--- config.mk ---
export PLATFORM = ihp-sg13g2
export DESIGN_NAME = sramc_wb_ctrl
export DESIGN_NICKNAME = d
export VERILOG_FILES = /design/src/rtl/sramc_wb_ctrl_pkg.sv /design/src/rtl/sramc_port_arb.sv /design/src/rtl/sramc_wb_ctrl.sv
export SDC_FILE = /design/constraint.sdc
export NUM_CORES = 1
export LEC_CHECK = 0
export ABC_CLOCK_PERIOD_IN_PS = 2950
export BUFFER_PORTS_ARGS = -buffer_cell sg13g2_buf_1
export CORE_UTILIZATION = 35
export CTS_BUF_LIST = sg13g2_buf_16
export CTS_CLUSTER_DIAMETER = 200
export DETAILED_ROUTE_END_ITERATION = 7
export PLACE_DENSITY = 0.63
export RECOVER_POWER = 50
export SETUP_SLACK_MARGIN = 0.05
export SYNTH_ARGS = -nofsm -noshare
export SYNTH_HDL_FRONTEND = slang
export SYNTH_HIERARCHICAL = 1
export SYNTH_SLANG_ARGS = --single-unit
export TNS_END_PERCENT = 20
--- constraint.sdc ---
create_clock -name clk -period 2.95 [get_ports clk]
set_input_delay 0.1475 -clock clk [delete_from_list [all_inputs] [get_ports clk]]
set_output_delay 0.1475 -clock clk [all_outputs]
set_load 0.02 [all_outputs]
--- src/rtl/sramc_wb_ctrl_pkg.sv ---
// Shared definitions for the C-buffer SRAM writeback controller:
// controller state encoding, buffer geometry and SRAM write-enable polarity.
package sramc_wb_ctrl_pkg;

    localparam int SRAM_DEPTH = 2048;
    localparam int DATA_W     = 8;
    localparam int ADDR_W     = $clog2(SRAM_DEPTH);

    // The SRAM write enable is active low.
    localparam logic WEN_WRITE = 1'b0;
    localparam logic WEN_READ  = 1'b1;

    typedef enum logic [1:0] {
        IDLE     = 2'd0,
        WAIT_ROW = 2'd1,
        WRITE    = 2'd2,
        FIN      = 2'd3
    } state_t;

endpackage

--- src/rtl/sramc_port_arb.sv ---
// Two-requester arbiter for the single C-SRAM port. The writeback engine and
// the host alternate when both request: the host always receives the cycle
// following an issued write, otherwise the lone requester wins at once.
// Also carries the one-cycle read-valid pipeline for host reads.
module sramc_port_arb (
    input  logic i_clk,
    input  logic i_rst,
    input  logic i_wr_req,
    input  logic i_host_req,
    output logic o_wr_gnt,
    output logic o_host_gnt,
    output logic o_host_rvalid
);

    logic r_last_wr;
    logic r_rvalid;
    logic w_wr;
    logic w_host;

    // Reset masks both requesters so no SRAM access is issued in that cycle.
    assign w_wr   = i_wr_req   & ~i_rst;
    assign w_host = i_host_req & ~i_rst;

    assign o_host_gnt    = w_host & (~w_wr | r_last_wr);
    assign o_wr_gnt      = w_wr & ~o_host_gnt;
    // A read granted just before reset is dropped rather than reported.
    assign o_host_rvalid = r_rvalid & ~i_rst;

    // Remember who used the port last cycle and pipeline the read valid.
    always_ff @(posedge i_clk) begin
        if (i_rst) begin
            r_last_wr <= 1'b0;
            r_rvalid  <= 1'b0;
        end else begin
            r_last_wr <= o_wr_gnt;
            r_rvalid  <= o_host_gnt;
        end
    end

endmodule

--- src/rtl/sramc_wb_ctrl.sv ---
// C-buffer writeback controller: accepts completed result rows from the
// systolic array, serializes them into row-major SRAM writes from a
// programmable base address, and shares the SRAM port with host reads.
module sramc_wb_ctrl #(
    parameter int N      = 8,
    parameter int ADDR_W = sramc_wb_ctrl_pkg::ADDR_W,
    parameter int DATA_W = sramc_wb_ctrl_pkg::DATA_W
) (
    input  logic                  clk,
    input  logic                  rst,
    input  logic                  start,
    input  logic [ADDR_W-1:0]     base_addr,
    input  logic [ADDR_W-1:0]     num_rows,
    output logic                  busy,
    output logic                  done,
    input  logic                  row_valid,
    input  logic [N*DATA_W-1:0]   row_data,
    output logic                  row_ready,
    input  logic                  host_req,
    input  logic [ADDR_W-1:0]     host_addr,
    output logic                  host_gnt,
    output logic                  host_rvalid,
    output logic [DATA_W-1:0]     host_rdata,
    output logic                  sram_en,
    output logic                  sram_wen,
    output logic [ADDR_W-1:0]     sram_addr,
    output logic [DATA_W-1:0]     sram_d,
    input  logic [DATA_W-1:0]     sram_q
);
    import sramc_wb_ctrl_pkg::*;

    localparam int                CW       = $clog2(N);
    localparam logic [CW-1:0]     COL_LAST = CW'(N - 1);
    localparam logic [CW-1:0]     COL_INC  = CW'(1);
    localparam logic [ADDR_W-1:0] ROW_INC  = ADDR_W'(1);

    state_t              r_state;
    state_t              w_state_nxt;
    logic [ADDR_W-1:0]   r_base;
    logic [ADDR_W-1:0]   r_num_rows;
    logic [ADDR_W-1:0]   r_row_idx;
    logic [CW-1:0]       r_col;
    logic [N*DATA_W-1:0] r_buf;

    logic                w_wr_req;
    logic                w_wr_gnt;
    logic                w_host_gnt;
    logic                w_last_col;
    logic [ADDR_W-1:0]   w_row_nxt;
    logic [ADDR_W-1:0]   w_wr_addr;

    assign w_wr_req   = (r_state == WRITE);
    assign w_last_col = (r_col == COL_LAST);
    assign w_row_nxt  = r_row_idx + ROW_INC;
    // N is a power of two, so row_idx*N + col is a plain concatenation;
    // truncation to ADDR_W gives the modulo-2^ADDR_W wrap.
    assign w_wr_addr  = r_base + ADDR_W'({r_row_idx, r_col});

    sramc_port_arb u_arb (
        .i_clk         (clk),
        .i_rst         (rst),
        .i_wr_req      (w_wr_req),
        .i_host_req    (host_req),
        .o_wr_gnt      (w_wr_gnt),
        .o_host_gnt    (w_host_gnt),
        .o_host_rvalid (host_rvalid)
    );

    assign host_gnt   = w_host_gnt;
    // sram_q is already the SRAM's registered output for the granted read.
    assign host_rdata = host_rvalid ? sram_q : '0;

    // Controller state register.
    always_ff @(posedge clk) begin
        if (rst) r_state <= IDLE;
        else     r_state <= w_state_nxt;
    end

    // Next-state decode and job status outputs.
    always_comb begin
        w_state_nxt = r_state;
        busy        = 1'b0;
        done        = 1'b0;
        row_ready   = 1'b0;
        case (r_state)
            IDLE: begin
                if (start) w_state_nxt = (num_rows == '0) ? FIN : WAIT_ROW;
            end
            WAIT_ROW: begin
                busy      = 1'b1;
                row_ready = 1'b1;
                if (row_valid) w_state_nxt = WRITE;
            end
            WRITE: begin
                busy = 1'b1;
                if (w_wr_gnt && w_last_col)
                    w_state_nxt = (w_row_nxt == r_num_rows) ? FIN : WAIT_ROW;
            end
            FIN: begin
                busy        = 1'b1;
                done        = 1'b1;
                w_state_nxt = IDLE;
            end
            default: w_state_nxt = IDLE;
        endcase
    end

    // SRAM port mux: writeback element or host read, idle otherwise.
    always_comb begin
        sram_en   = 1'b0;
        sram_wen  = WEN_READ;
        sram_addr = '0;
        sram_d    = '0;
        if (w_wr_gnt) begin
            sram_en   = 1'b1;
            sram_wen  = WEN_WRITE;
            sram_addr = w_wr_addr;
            sram_d    = r_buf[r_col*DATA_W +: DATA_W];
        end else if (w_host_gnt) begin
            sram_en   = 1'b1;
            sram_wen  = WEN_READ;
            sram_addr = host_addr;
        end
    end

    // Job parameters, row/column counters and the row buffer.
    always_ff @(posedge clk) begin
        if (rst) begin
            r_base     <= '0;
            r_num_rows <= '0;
            r_row_idx  <= '0;
            r_col      <= '0;
            r_buf      <= '0;
        end else begin
            if (r_state == IDLE && start) begin
                r_base     <= base_addr;
                r_num_rows <= num_rows;
                r_row_idx  <= '0;
                r_col      <= '0;
            end
            if (r_state == WAIT_ROW && row_valid) begin
                r_buf <= row_data;
                r_col <= '0;
            end
            // A stalled write (host slot) leaves the column untouched.
            if (w_wr_gnt) begin
                r_col <= r_col + COL_INC;
                if (w_last_col) r_row_idx <= w_row_nxt;
            end
        end
    end

endmodule

==> impl_metrics.py, run 1 <==
metrics = {
    "timing": {
        "worst_pin_slew_ns": 0.379,
        "fin_crit_sh_pct": 66.4,
        "rsz0062_at_grt": "false",
        "fmax_mhz": 511,
        "setup_tns_ns": 0,
        "final_hold_viol_count": 0,
        "maxSlewViolCount": 0,
        "skew_ns": 0.0110,
        "slew_headroom_pct": 84.9,
        "drv_fanout": 1,
        "setup-violations-final": 0,
        "period_minus_slack_ns": 1.96,
    },
    "drt": {
        "post_drt_wl_per_cell_um": 24.0,
        "totalWireLength_um": 23900,
        "drt_first_pass_iters": 4,
        "viasPerCell": 5.44,
        "drt_iter0_drc": 265,
        "vias": 5408,
        "postRouteAntennaNets": 0,
        "post-route-drc-count": 0,
    },
    "pwr": {
        "ir_worst_vdd_uv": 3800,
        "powerDensity_mw_per_mm2": 260,
        "leakagePower_nw": 1120,
    },
    "status": {
        "status": "complete, but fails checks",
        "violations": "max-fanout violations",
    },
    "synth": {
        "synth-simple-area-share_pct": 22.3,
        "synthCells": 723,
        "synth_comb_area_leader": "simple AND/OR/NAND/NOR gates",
        "synth.distinct_cells": 32,
        "syn-cell-area_mm2": 0.0110,
        "synth-xor-area-share_pct": 3.94,
        "synth_compound_area_share_pct": 15.3,
        "ys_ff_latch": 104,
        "ys_seq_area_share_pct": 46.1,
        "synth_mux_area_share_pct": 5.68,
        "ys.flop_type": "dfrbpq_1",
        "avgSynthCellArea_um2": 15.3,
        "synth_warnings": 4,
    },
    "grt": {
        "antenna_found_initial": 0,
        "grt_pass1_vias": 5659,
        "grt_pass1_wl_um": 36800,
        "grt_max_degree": 17,
        "grt-ovfl-total": 0,
        "grt_use_total_pct": 7.12,
    },
    "clock_network": {
        "insertion_delay_ns": 0.22,
        "clk_root_buffer_cell": "buf_16",
        "holdBufCountCts": 0,
        "h-tree-depth": 4,
        "cts_buffers": 17,
        "cts_resized": 0,
        "cts_sinks": 104,
        "post-cts-setup-buffers": 0,
        "cts_tree": "built",
        "clk_path_buf_depth": 2,
        "cts.clk_slew.worst_paths_ns": 0.03,
    },
    "die": {
        "die_x_um": 213,
        "ios": 144,
        "floorplan.die_area_mm2": 0.0452,
        "chipHeight_um": 213,
        "initial_utilization_pct": 35.9,
        "nWellTaps": 0,
        "std_cell_rows": 46,
        "core-area_mm2": 0.0308,
    },
    "finish": {
        "syn_to_final_growth_pct": 22.1,
        "fin_util_pct": 43.8,
        "drive_gt1_share_pct": 1.71,
        "finalInstanceArea_mm2": 0.0135,
        "fin_cells": 995,
        "nNetsFinal": 1099,
        "antennaDiodeCount": 0,
    },
    "place": {
        "io_buffers": 143,
        "placed_area_mm2": 0.0127,
        "hpwl_um": 19900,
        "dp.cells": 970,
        "place_congestion": 0.539,
    },
    "setup_path": {
        "r2r_end": "r_state[1]",
        "cp_data_arrival_time_ns": 1.81,
        "crit_top_cell": "buf_1",
        "end_kind": "primary output",
        "r2r_slack_ns": 1.29,
        "critical-path-max-stage-delay_ns": 0.22,
        "required_ns": 2.80,
        "cpMaxStageDelayCell": "dfrbpq_1",
        "regToRegStartpoint": "r_row_idx[1]",
        "cp_num_buf_inv": 3,
        "start_kind": "flip-flop",
        "crit_chain": "nor2b_1, nand2b_1, a21oi_1, buf_1, buf_1, o21ai_1, o21ai_1, nor2b_1, buf_1",
        "crit_family": "buffers and inverters",
        "critPathMaxFanout": 8,
        "critPathKind": "reg2out",
        "reg2regPathDepth": 8,
    },
    "hold_path": {
        "hp-class": "in2reg",
        "hold_path_startpoint": "base_addr[7]",
        "hold_depth": 3,
        "hold_end": "r_base[7]",
    },
    "flow_run": {
        "drv_cap": 0,
    },
}
## per-layer routing
metal	share of wire [%]	routed length (um)	up-vias	GRT usage [%]
Metal1	-	-	2965	-
Metal2	54	12900	2383	17.9
Metal3	43	10400	60	11.3
Metal4	2.4	579	0	0
Metal5	0	0	-	0
## cell usage after synthesis, types with 5 or more instances
library cell / n / area [um2]
and2_1: 16 / 145
xor2_1: 12 / 174
o21ai_1: 32 / 290
nor3_1: 11 / 99.8
nand3_1: 6 / 54.4
a21o_1: 5 / 63.5
nand4_1: 5 / 54.4
nand2b_1: 8 / 72.6
dfrbpq_1: 104 / 5090
a21oi_1: 124 / 1120
a22oi_1: 14 / 152
buf_1: 52 / 377
mux4_1: 16 / 610
nor2_1: 30 / 218
nor2b_1: 6 / 54.4
inv_1: 14 / 76.2
nand2_1: 208 / 1510
xnor2_1: 18 / 261
or2_1: 7 / 63.5
## through the flow
step | hold slack (ns) | power (mW) | setup slack [ns]
finish | 0.0902 | 3.50 | 0.991
global route | 0.0515 | 3.62 | 0.806
CTS | 0.0583 | 3.53 | 0.979
detailed placement | 0.278 | 2.27 | 1.22
global placement | 0.275 | 2.26 | 1.28
floorplan | 0.223 | 2.17 | 1.43
## sequential cells by signal (all words and copies together) (netlist names)
signal and flops:
u_arb/r_last_wr 1, u_arb/r_rvalid 1, r_row_idx 11, r_num_rows 11, r_buf 64, r_state 2, r_col 3, r_base 11
## worst reg2reg max path: cells and delay by family, from the launching register on
family	cells	stage delay, ns
AND/OR/NAND/NOR	3	0.76
XOR/XNOR	1	0.12
AO/OA/AOI/OAI	3	0.28
buffers and inverters	1	0.16
flip-flops	1	0.22
## cell usage in the layout (no fill, tap or decap)
cell and count:
and4_1 3, nor2_1 30, nand3b_1 4, nand2_1 208, nand2b_1 8, nand3_1 6
o21ai_1 32, tiehi 104, or2_1 7, nor2b_1 6, nor4_1 3, a221oi_1 4
nor3_1 11, buf_1 210, a22oi_1 14, or4_1 2, dfrbpq_1 104, mux2_1 1
and3_1 2, a21o_1 5, xor2_1 12, xnor2_1 18, nand4_1 5, mux4_1 16
buf_16 17, a21oi_1 124, inv_1 22, and2_1 16, or3_1 1
## power by group
part           total [mW]  switching [mW]  internal, mW
registers            2.01          0.0253          1.98
clock network        1.25           0.412         0.839
logic               0.244           0.146        0.0978
total                3.50           0.583          2.92
## worst max path at each step
stage                     from            end  slack [ns]  cells after the start
floorplan           r_state[1]   r_row_idx[6]        1.43                     11
global placement           rst  sram_addr[10]        1.28                     10
detailed placement         rst  sram_addr[10]        1.22                     10
CTS                 r_state[0]  sram_addr[10]        0.98                      9
global route        r_state[0]  sram_addr[10]        0.81                      9
finish              r_state[0]  sram_addr[10]        0.99                      9
## layout make-up
class                      count  area, um2
timing repair buffer         210       1520
clock buffer                  17        771
clock inverter                 8       43.5
fill                        1947      17300
sequential                   104       5090
tie                          104        755
inverter                      14       76.2
multi-input combinational    538       5220
## cells by family (layout without fill, tap and decap cells)
kind of cell	count (synthesis)	count (layout)
xor+xnor	30	30
buf+inv	79	249
other cells	2	104
flops	104	104
compound gates	179	179
mux	17	17
simple gates	312	312
Note: power is estimated with default switching activity, not from simulation.
==> run 2: changes to the inputs <==
ABC_CLOCK_PERIOD_IN_PS = 1930   (was 2950)
clock period = 1.93 ns   (was 2.95 ns; I/O delays follow)
==> run 2 against run 1 <==
The run still ends with max-fanout violations unresolved; utilization increased by 0.26 points; critical path depth decreased by 3; first-iteration DRC count decreased by 12%; cell count increased by 1.0%; power increased by 53%; sequential power increased by 52%; worst setup slack got worse by 0.77 ns; final area increased by 0.59%; die area unchanged; critical path type unchanged; critical endpoint is now sram_d[7]; largest cell class unchanged; largest power group unchanged.
==> impl_metrics.py, run 2 (synthesis gave the netlist of run 1 again) <==
metrics = {
    "die": {
        "die_x_um": 213,
        "chipHeight_um": 213,
        "ios": 144,
        "std_cell_rows": 46,
        "initial_utilization_pct": 35.9,
        "floorplan.die_area_mm2": 0.0452,
        "nWellTaps": 0,
        "core-area_mm2": 0.0308,
    },
    "place": {
        "place_congestion": 0.545,
        "io_buffers": 143,
        "placed_area_mm2": 0.0127,
        "hpwl_um": 19900,
        "pre_cts_ws_ns": 0.324,
    },
    "setup_path": {
        "critPathKind": "reg2out",
        "cp_num_buf_inv": 3,
        "cpMaxStageDelayCell": "buf_1",
        "crit_top_cell": "buf_1",
        "start_kind": "flip-flop",
        "critical-path-max-stage-delay_ns": 0.34,
        "crit_family": "buffers and inverters",
        "cp_data_arrival_time_ns": 1.61,
        "critPathMaxFanout": 8,
        "required_ns": 1.83,
        "end_kind": "primary output",
        "crit_chain": "buf_1, buf_1, mux4_1, nand2_1, a21oi_1, buf_1",
    },
    "timing": {
        "fin_ws_ns": 0.226,
        "slew_headroom_pct": 85.8,
        "fin_crit_sh_pct": 88.3,
        "worst_pin_slew_ns": 0.356,
        "setup_tns_ns": 0,
        "drv_fanout": 1,
        "setup-violations-final": 0,
        "fmax_mhz": 587,
        "skew_ns": 0.00608,
        "rsz0062_at_grt": "false",
        "period_minus_slack_ns": 1.70,
        "maxSlewViolCount": 0,
        "final_hold_viol_count": 0,
    },
    "finish": {
        "regMostFlops": "r_buf",
        "drive_gt1_share_pct": 1.99,
        "fillers": 1903,
        "multiInputGateArea_mm2": 0.00522,
        "finalInstanceArea_mm2": 0.0136,
        "fin_util_pct": 44.0,
        "regArea_mm2": 0.00509,
        "nNetsFinal": 1109,
        "antennaDiodeCount": 0,
        "syn_to_final_growth_pct": 22.8,
        "largest_reg_flops": 64,
        "final_cell_mix": "218 x buf_1, 208 x nand2_1, 124 x a21oi_1",
        "final_common_cell": "buf_1",
    },
    "drt": {
        "drt_first_pass_iters": 4,
        "drt_iter0_drc": 232,
        "totalWireLength_um": 23800,
        "postRouteAntennaNets": 0,
        "post-route-drc-count": 0,
        "viasPerCell": 5.40,
        "vias": 5424,
        "post_drt_wl_per_cell_um": 23.7,
    },
    "pwr": {
        "p_int_mw": 4.46,
        "p_switching_uw": 897,
        "leakagePower_nw": 1130,
        "power_mw": 5.36,
        "powerDensity_mw_per_mm2": 395,
        "pwr-share-clk_pct": 35.7,
        "p_comb_share_pct": 7.1,
        "ir_worst_vdd_uv": 6430,
        "switching_share_pct": 16.7,
        "seqPwrFrac_pct": 57.2,
    },
    "clock_network": {
        "insertion_delay_ns": 0.22,
        "cts_sinks": 104,
        "cts_tree": "built",
        "cts_buffers": 17,
        "cts.clk_slew.worst_paths_ns": 0.02,
        "clk_root_buffer_cell": "buf_16",
        "clk_path_buf_depth": 2,
        "h-tree-depth": 4,
    },
    "status": {
        "status": "complete, but fails checks",
        "violations": "max-fanout violations",
    },
    "grt": {
        "grt-ovfl-total": 0,
        "grt_pass1_wl_um": 36400,
        "antenna_found_initial": 0,
        "grt_max_degree": 17,
        "grt_pass1_vias": 5660,
        "grt_use_total_pct": 7.09,
    },
    "flow_run": {
        "drv_cap": 0,
    },
    "hold_path": {
        "hp-class": "in2reg",
    },
}
[run 2: cell count changes in the layout (fill, tap and decap cells not counted)]
cell,previous run,this run
nor2_2,0,1
nor2_1,30,29
buf_1,210,218
buf_2,0,2
[run 2: worst paths after layout]
path	startpoint	to	slack, ns	cells past startpoint
setup reg to reg	r_row_idx[2]	r_state[1]	0.28	7
hold / removal	row_data[58]	r_buf[58]	0.05	3
hold reg to reg	r_buf[40]	r_buf[40]	0.29	2
setup / recovery	r_col[0]	sram_d[7]	0.23	6
[run 2: final cells by class]
cell class	count	share of cell area [%]
multi-input cells	538	38.5
tie cells	104	5.57
clock inverters	8	0.321
inverters	14	0.562
repair buffers	220	11.8
clock buffers	17	5.69
flip-flops and latches	104	37.6
[run 2: stage by stage]
stage	hold WS [ns]	std cells
2_1_floorplan	0.172	825
3_3_place_gp	0.266	978
3_5_place_dp	0.268	978
4_1_cts	0.0134	1003
5_1_grt	0.0184	1005
6_report	0.0452	1005
[run 2: routing by layer]
layer   track usage [%]  routed length, um
Metal5                0                  0
Metal4                0                279
Metal3             11.2              10500
Metal2             17.8              13100
[run 2: timing repair]
action / in CTS / in global routing
setup endpoints to repair: 0 / 2
hold buffers: 0 / 0
hold endpoints to repair: 0 / 0
resized for setup: 0 / 1
setup buffers: 0 / 2
[run 2: power by group through the flow]
stage | clock network [mW] | logic (mW) | registers (mW)
6_report | 1.92 | 0.378 | 3.06
3_3_place_gp | 0 | 0.377 | 3.09
4_1_cts | 1.95 | 0.380 | 3.06
5_1_grt | 2.03 | 0.426 | 3.07
2_1_floorplan | 0 | 0.245 | 3.07
3_5_place_dp | 0 | 0.379 | 3.09
[run 2: worst reg2reg max path: cells and delay by family, from the launching register on]
kind	cells	stage delay, ns
simple gates	3	0.81
compound gates	3	0.32
flops	1	0.25
xor+xnor	1	0.13
==> run 3: changes to the inputs <==
ABC_CLOCK_PERIOD_IN_PS = 2000   (was 1930)
clock period = 2 ns   (was 1.93 ns; I/O delays follow)
==> run 3 against run 2 <==
The run still ends with max-fanout violations unresolved; sequential share of layout area about the same; via count increased by 0.53%; critical path depth increased by 1; routed wire length increased by 0.71%; power decreased by 3.5%; critical path type unchanged; largest power group unchanged; highest routed layer unchanged.
==> impl_metrics.py, run 3 (synthesis gave the netlist of run 1 again) <==
metrics = {
    "clock_network": {
        "cts_sinks": 104,
        "h-tree-depth": 4,
        "cts.clk_slew.worst_paths_ns": 0.03,
        "insertion_delay_ns": 0.22,
        "cts_tree": "built",
        "clk_path_buf_depth": 2,
        "cts_resized": 0,
        "clk_root_buffer_cell": "buf_16",
        "holdBufCountCts": 0,
        "cts_buffers": 17,
        "post-cts-setup-buffers": 0,
    },
    "setup_path": {
        "start_kind": "flip-flop",
        "critPathKind": "reg2out",
        "critical-path-max-stage-delay_ns": 0.27,
        "cpMaxStageDelayCell": "buf_1",
        "required_ns": 1.90,
        "end_kind": "primary output",
        "cp_data_arrival_time_ns": 1.70,
        "crit_chain": "buf_1, buf_1, buf_1, mux4_1, nand2_1, a21oi_1, buf_1",
        "crit_top_cell": "buf_1",
        "critPathMaxFanout": 8,
    },
    "drt": {
        "drt_first_pass_iters": 4,
        "totalWireLength_um": 24000,
        "post_drt_wl_per_cell_um": 23.9,
        "drt_iter0_drc": 230,
        "vias": 5453,
        "post-route-drc-count": 0,
        "postRouteAntennaNets": 0,
        "viasPerCell": 5.43,
    },
    "timing": {
        "worst_pin_slew_ns": 0.435,
        "skew_ns": 0.0100,
        "fin_ws_ns": 0.196,
        "maxSlewViolCount": 0,
        "rsz0062_at_grt": "true",
        "drv_fanout": 1,
        "final_hold_viol_count": 0,
        "setup_tns_ns": 0,
        "period_minus_slack_ns": 1.80,
        "slew_headroom_pct": 82.6,
        "fin_crit_sh_pct": 90.2,
        "setup-violations-final": 0,
        "fmax_mhz": 554,
        "holdWs_ns": 0.0476,
    },
    "place": {
        "hpwl_um": 19900,
        "place_congestion": 0.547,
        "placed_area_mm2": 0.0127,
        "io_buffers": 143,
        "pre_cts_ws_ns": 0.388,
        "dp.cells": 978,
    },
    "finish": {
        "finalInstanceArea_mm2": 0.0135,
        "multiInputGateArea_mm2": 0.00522,
        "syn_to_final_growth_pct": 22.7,
        "fin_cells": 1004,
        "drive_gt1_share_pct": 1.79,
        "regArea_mm2": 0.00509,
        "regMostFlops": "r_buf",
        "fin_util_pct": 44.0,
        "largest_reg_flops": 64,
        "fillers": 1910,
        "final_cell_mix": "218 x buf_1, 208 x nand2_1, 124 x a21oi_1",
        "antennaDiodeCount": 0,
        "nNetsFinal": 1108,
        "final_common_cell": "buf_1",
    },
    "grt": {
        "grt_pass1_vias": 5747,
        "grt_use_total_pct": 7.19,
        "grt_pass1_wl_um": 37100,
        "grt-ovfl-total": 0,
        "grt_max_degree": 17,
        "antenna_found_initial": 0,
    },
    "pwr": {
        "ir_worst_vdd_uv": 7190,
        "power_mw": 5.17,
        "p_switching_uw": 867,
        "pwr-share-clk_pct": 35.8,
        "p_comb_share_pct": 7.0,
        "leakagePower_nw": 1130,
        "p_int_mw": 4.30,
        "seqPwrFrac_pct": 57.2,
        "powerDensity_mw_per_mm2": 382,
        "switching_share_pct": 16.8,
    },
    "die": {
        "chipHeight_um": 213,
        "nWellTaps": 0,
        "ios": 144,
        "core-area_mm2": 0.0308,
        "floorplan.die_area_mm2": 0.0452,
        "initial_utilization_pct": 35.9,
        "std_cell_rows": 46,
        "die_x_um": 213,
    },
    "status": {
        "status": "complete, but fails checks",
        "violations": "max-fanout violations",
    },
    "hold_path": {
        "hp-class": "in2reg",
    },
    "flow_run": {
        "drv_cap": 0,
    },
}
==> run 3: cell count changes in the layout (fill, tap and decap cells not counted), sizes merged <==
cell and delta:
buf -1
==> run 3: cell type report <==
cell class | instances | area share (%)
tie cells | 104 | 5.57
repair buffers | 219 | 11.7
flip-flops and latches | 104 | 37.6
multi-input cells | 538 | 38.5
inverters | 14 | 0.562
clock inverters | 8 | 0.321
clock buffers | 17 | 5.69
==> run 3: path summary, 6_finish.rpt <==
| path | startpoint | endpoint | slack, ns | cells after the start |
|---|---|---|---|---|
| worst max-delay path | r_col[1] | sram_d[3] | 0.20 | 7 |
| worst min-delay path | base_addr[7] | r_base[7] | 0.05 | 3 |
| worst max register to register | r_row_idx[2] | r_state[1] | 0.39 | 7 |
| worst min register to register | u_arb/r_last_wr | u_arb/r_last_wr | 0.28 | 1 |
==> run 3: power groups by stage <==
stage                     Clock (mW)  Sequential, mW  Combinational (mW)
after global placement             0            2.98               0.362
after floorplan                    0            2.96               0.236
after global routing            1.95            2.96               0.413
after CTS                       1.89            2.96               0.367
after detailed placement           0            2.98               0.365
final                           1.85            2.96               0.364
==> run 3: routing by layer <==
metal   share of wire [%]  track usage (%)  wire length (um)
Metal5                  0                0                 0
Metal4                1.5                0               370
Metal3                 44             11.5             10500
Metal2                 55             17.9             13100
==> run 3: critical path: cells and delay by family (launching register included) <==
kind                   cells  cell delay [ns]
and+or+nand+nor            1             0.06
AOI/OAI and AO/OA          1             0.12
DFF                        1             0.23
buffers and inverters      4             0.93
muxes                      1             0.14
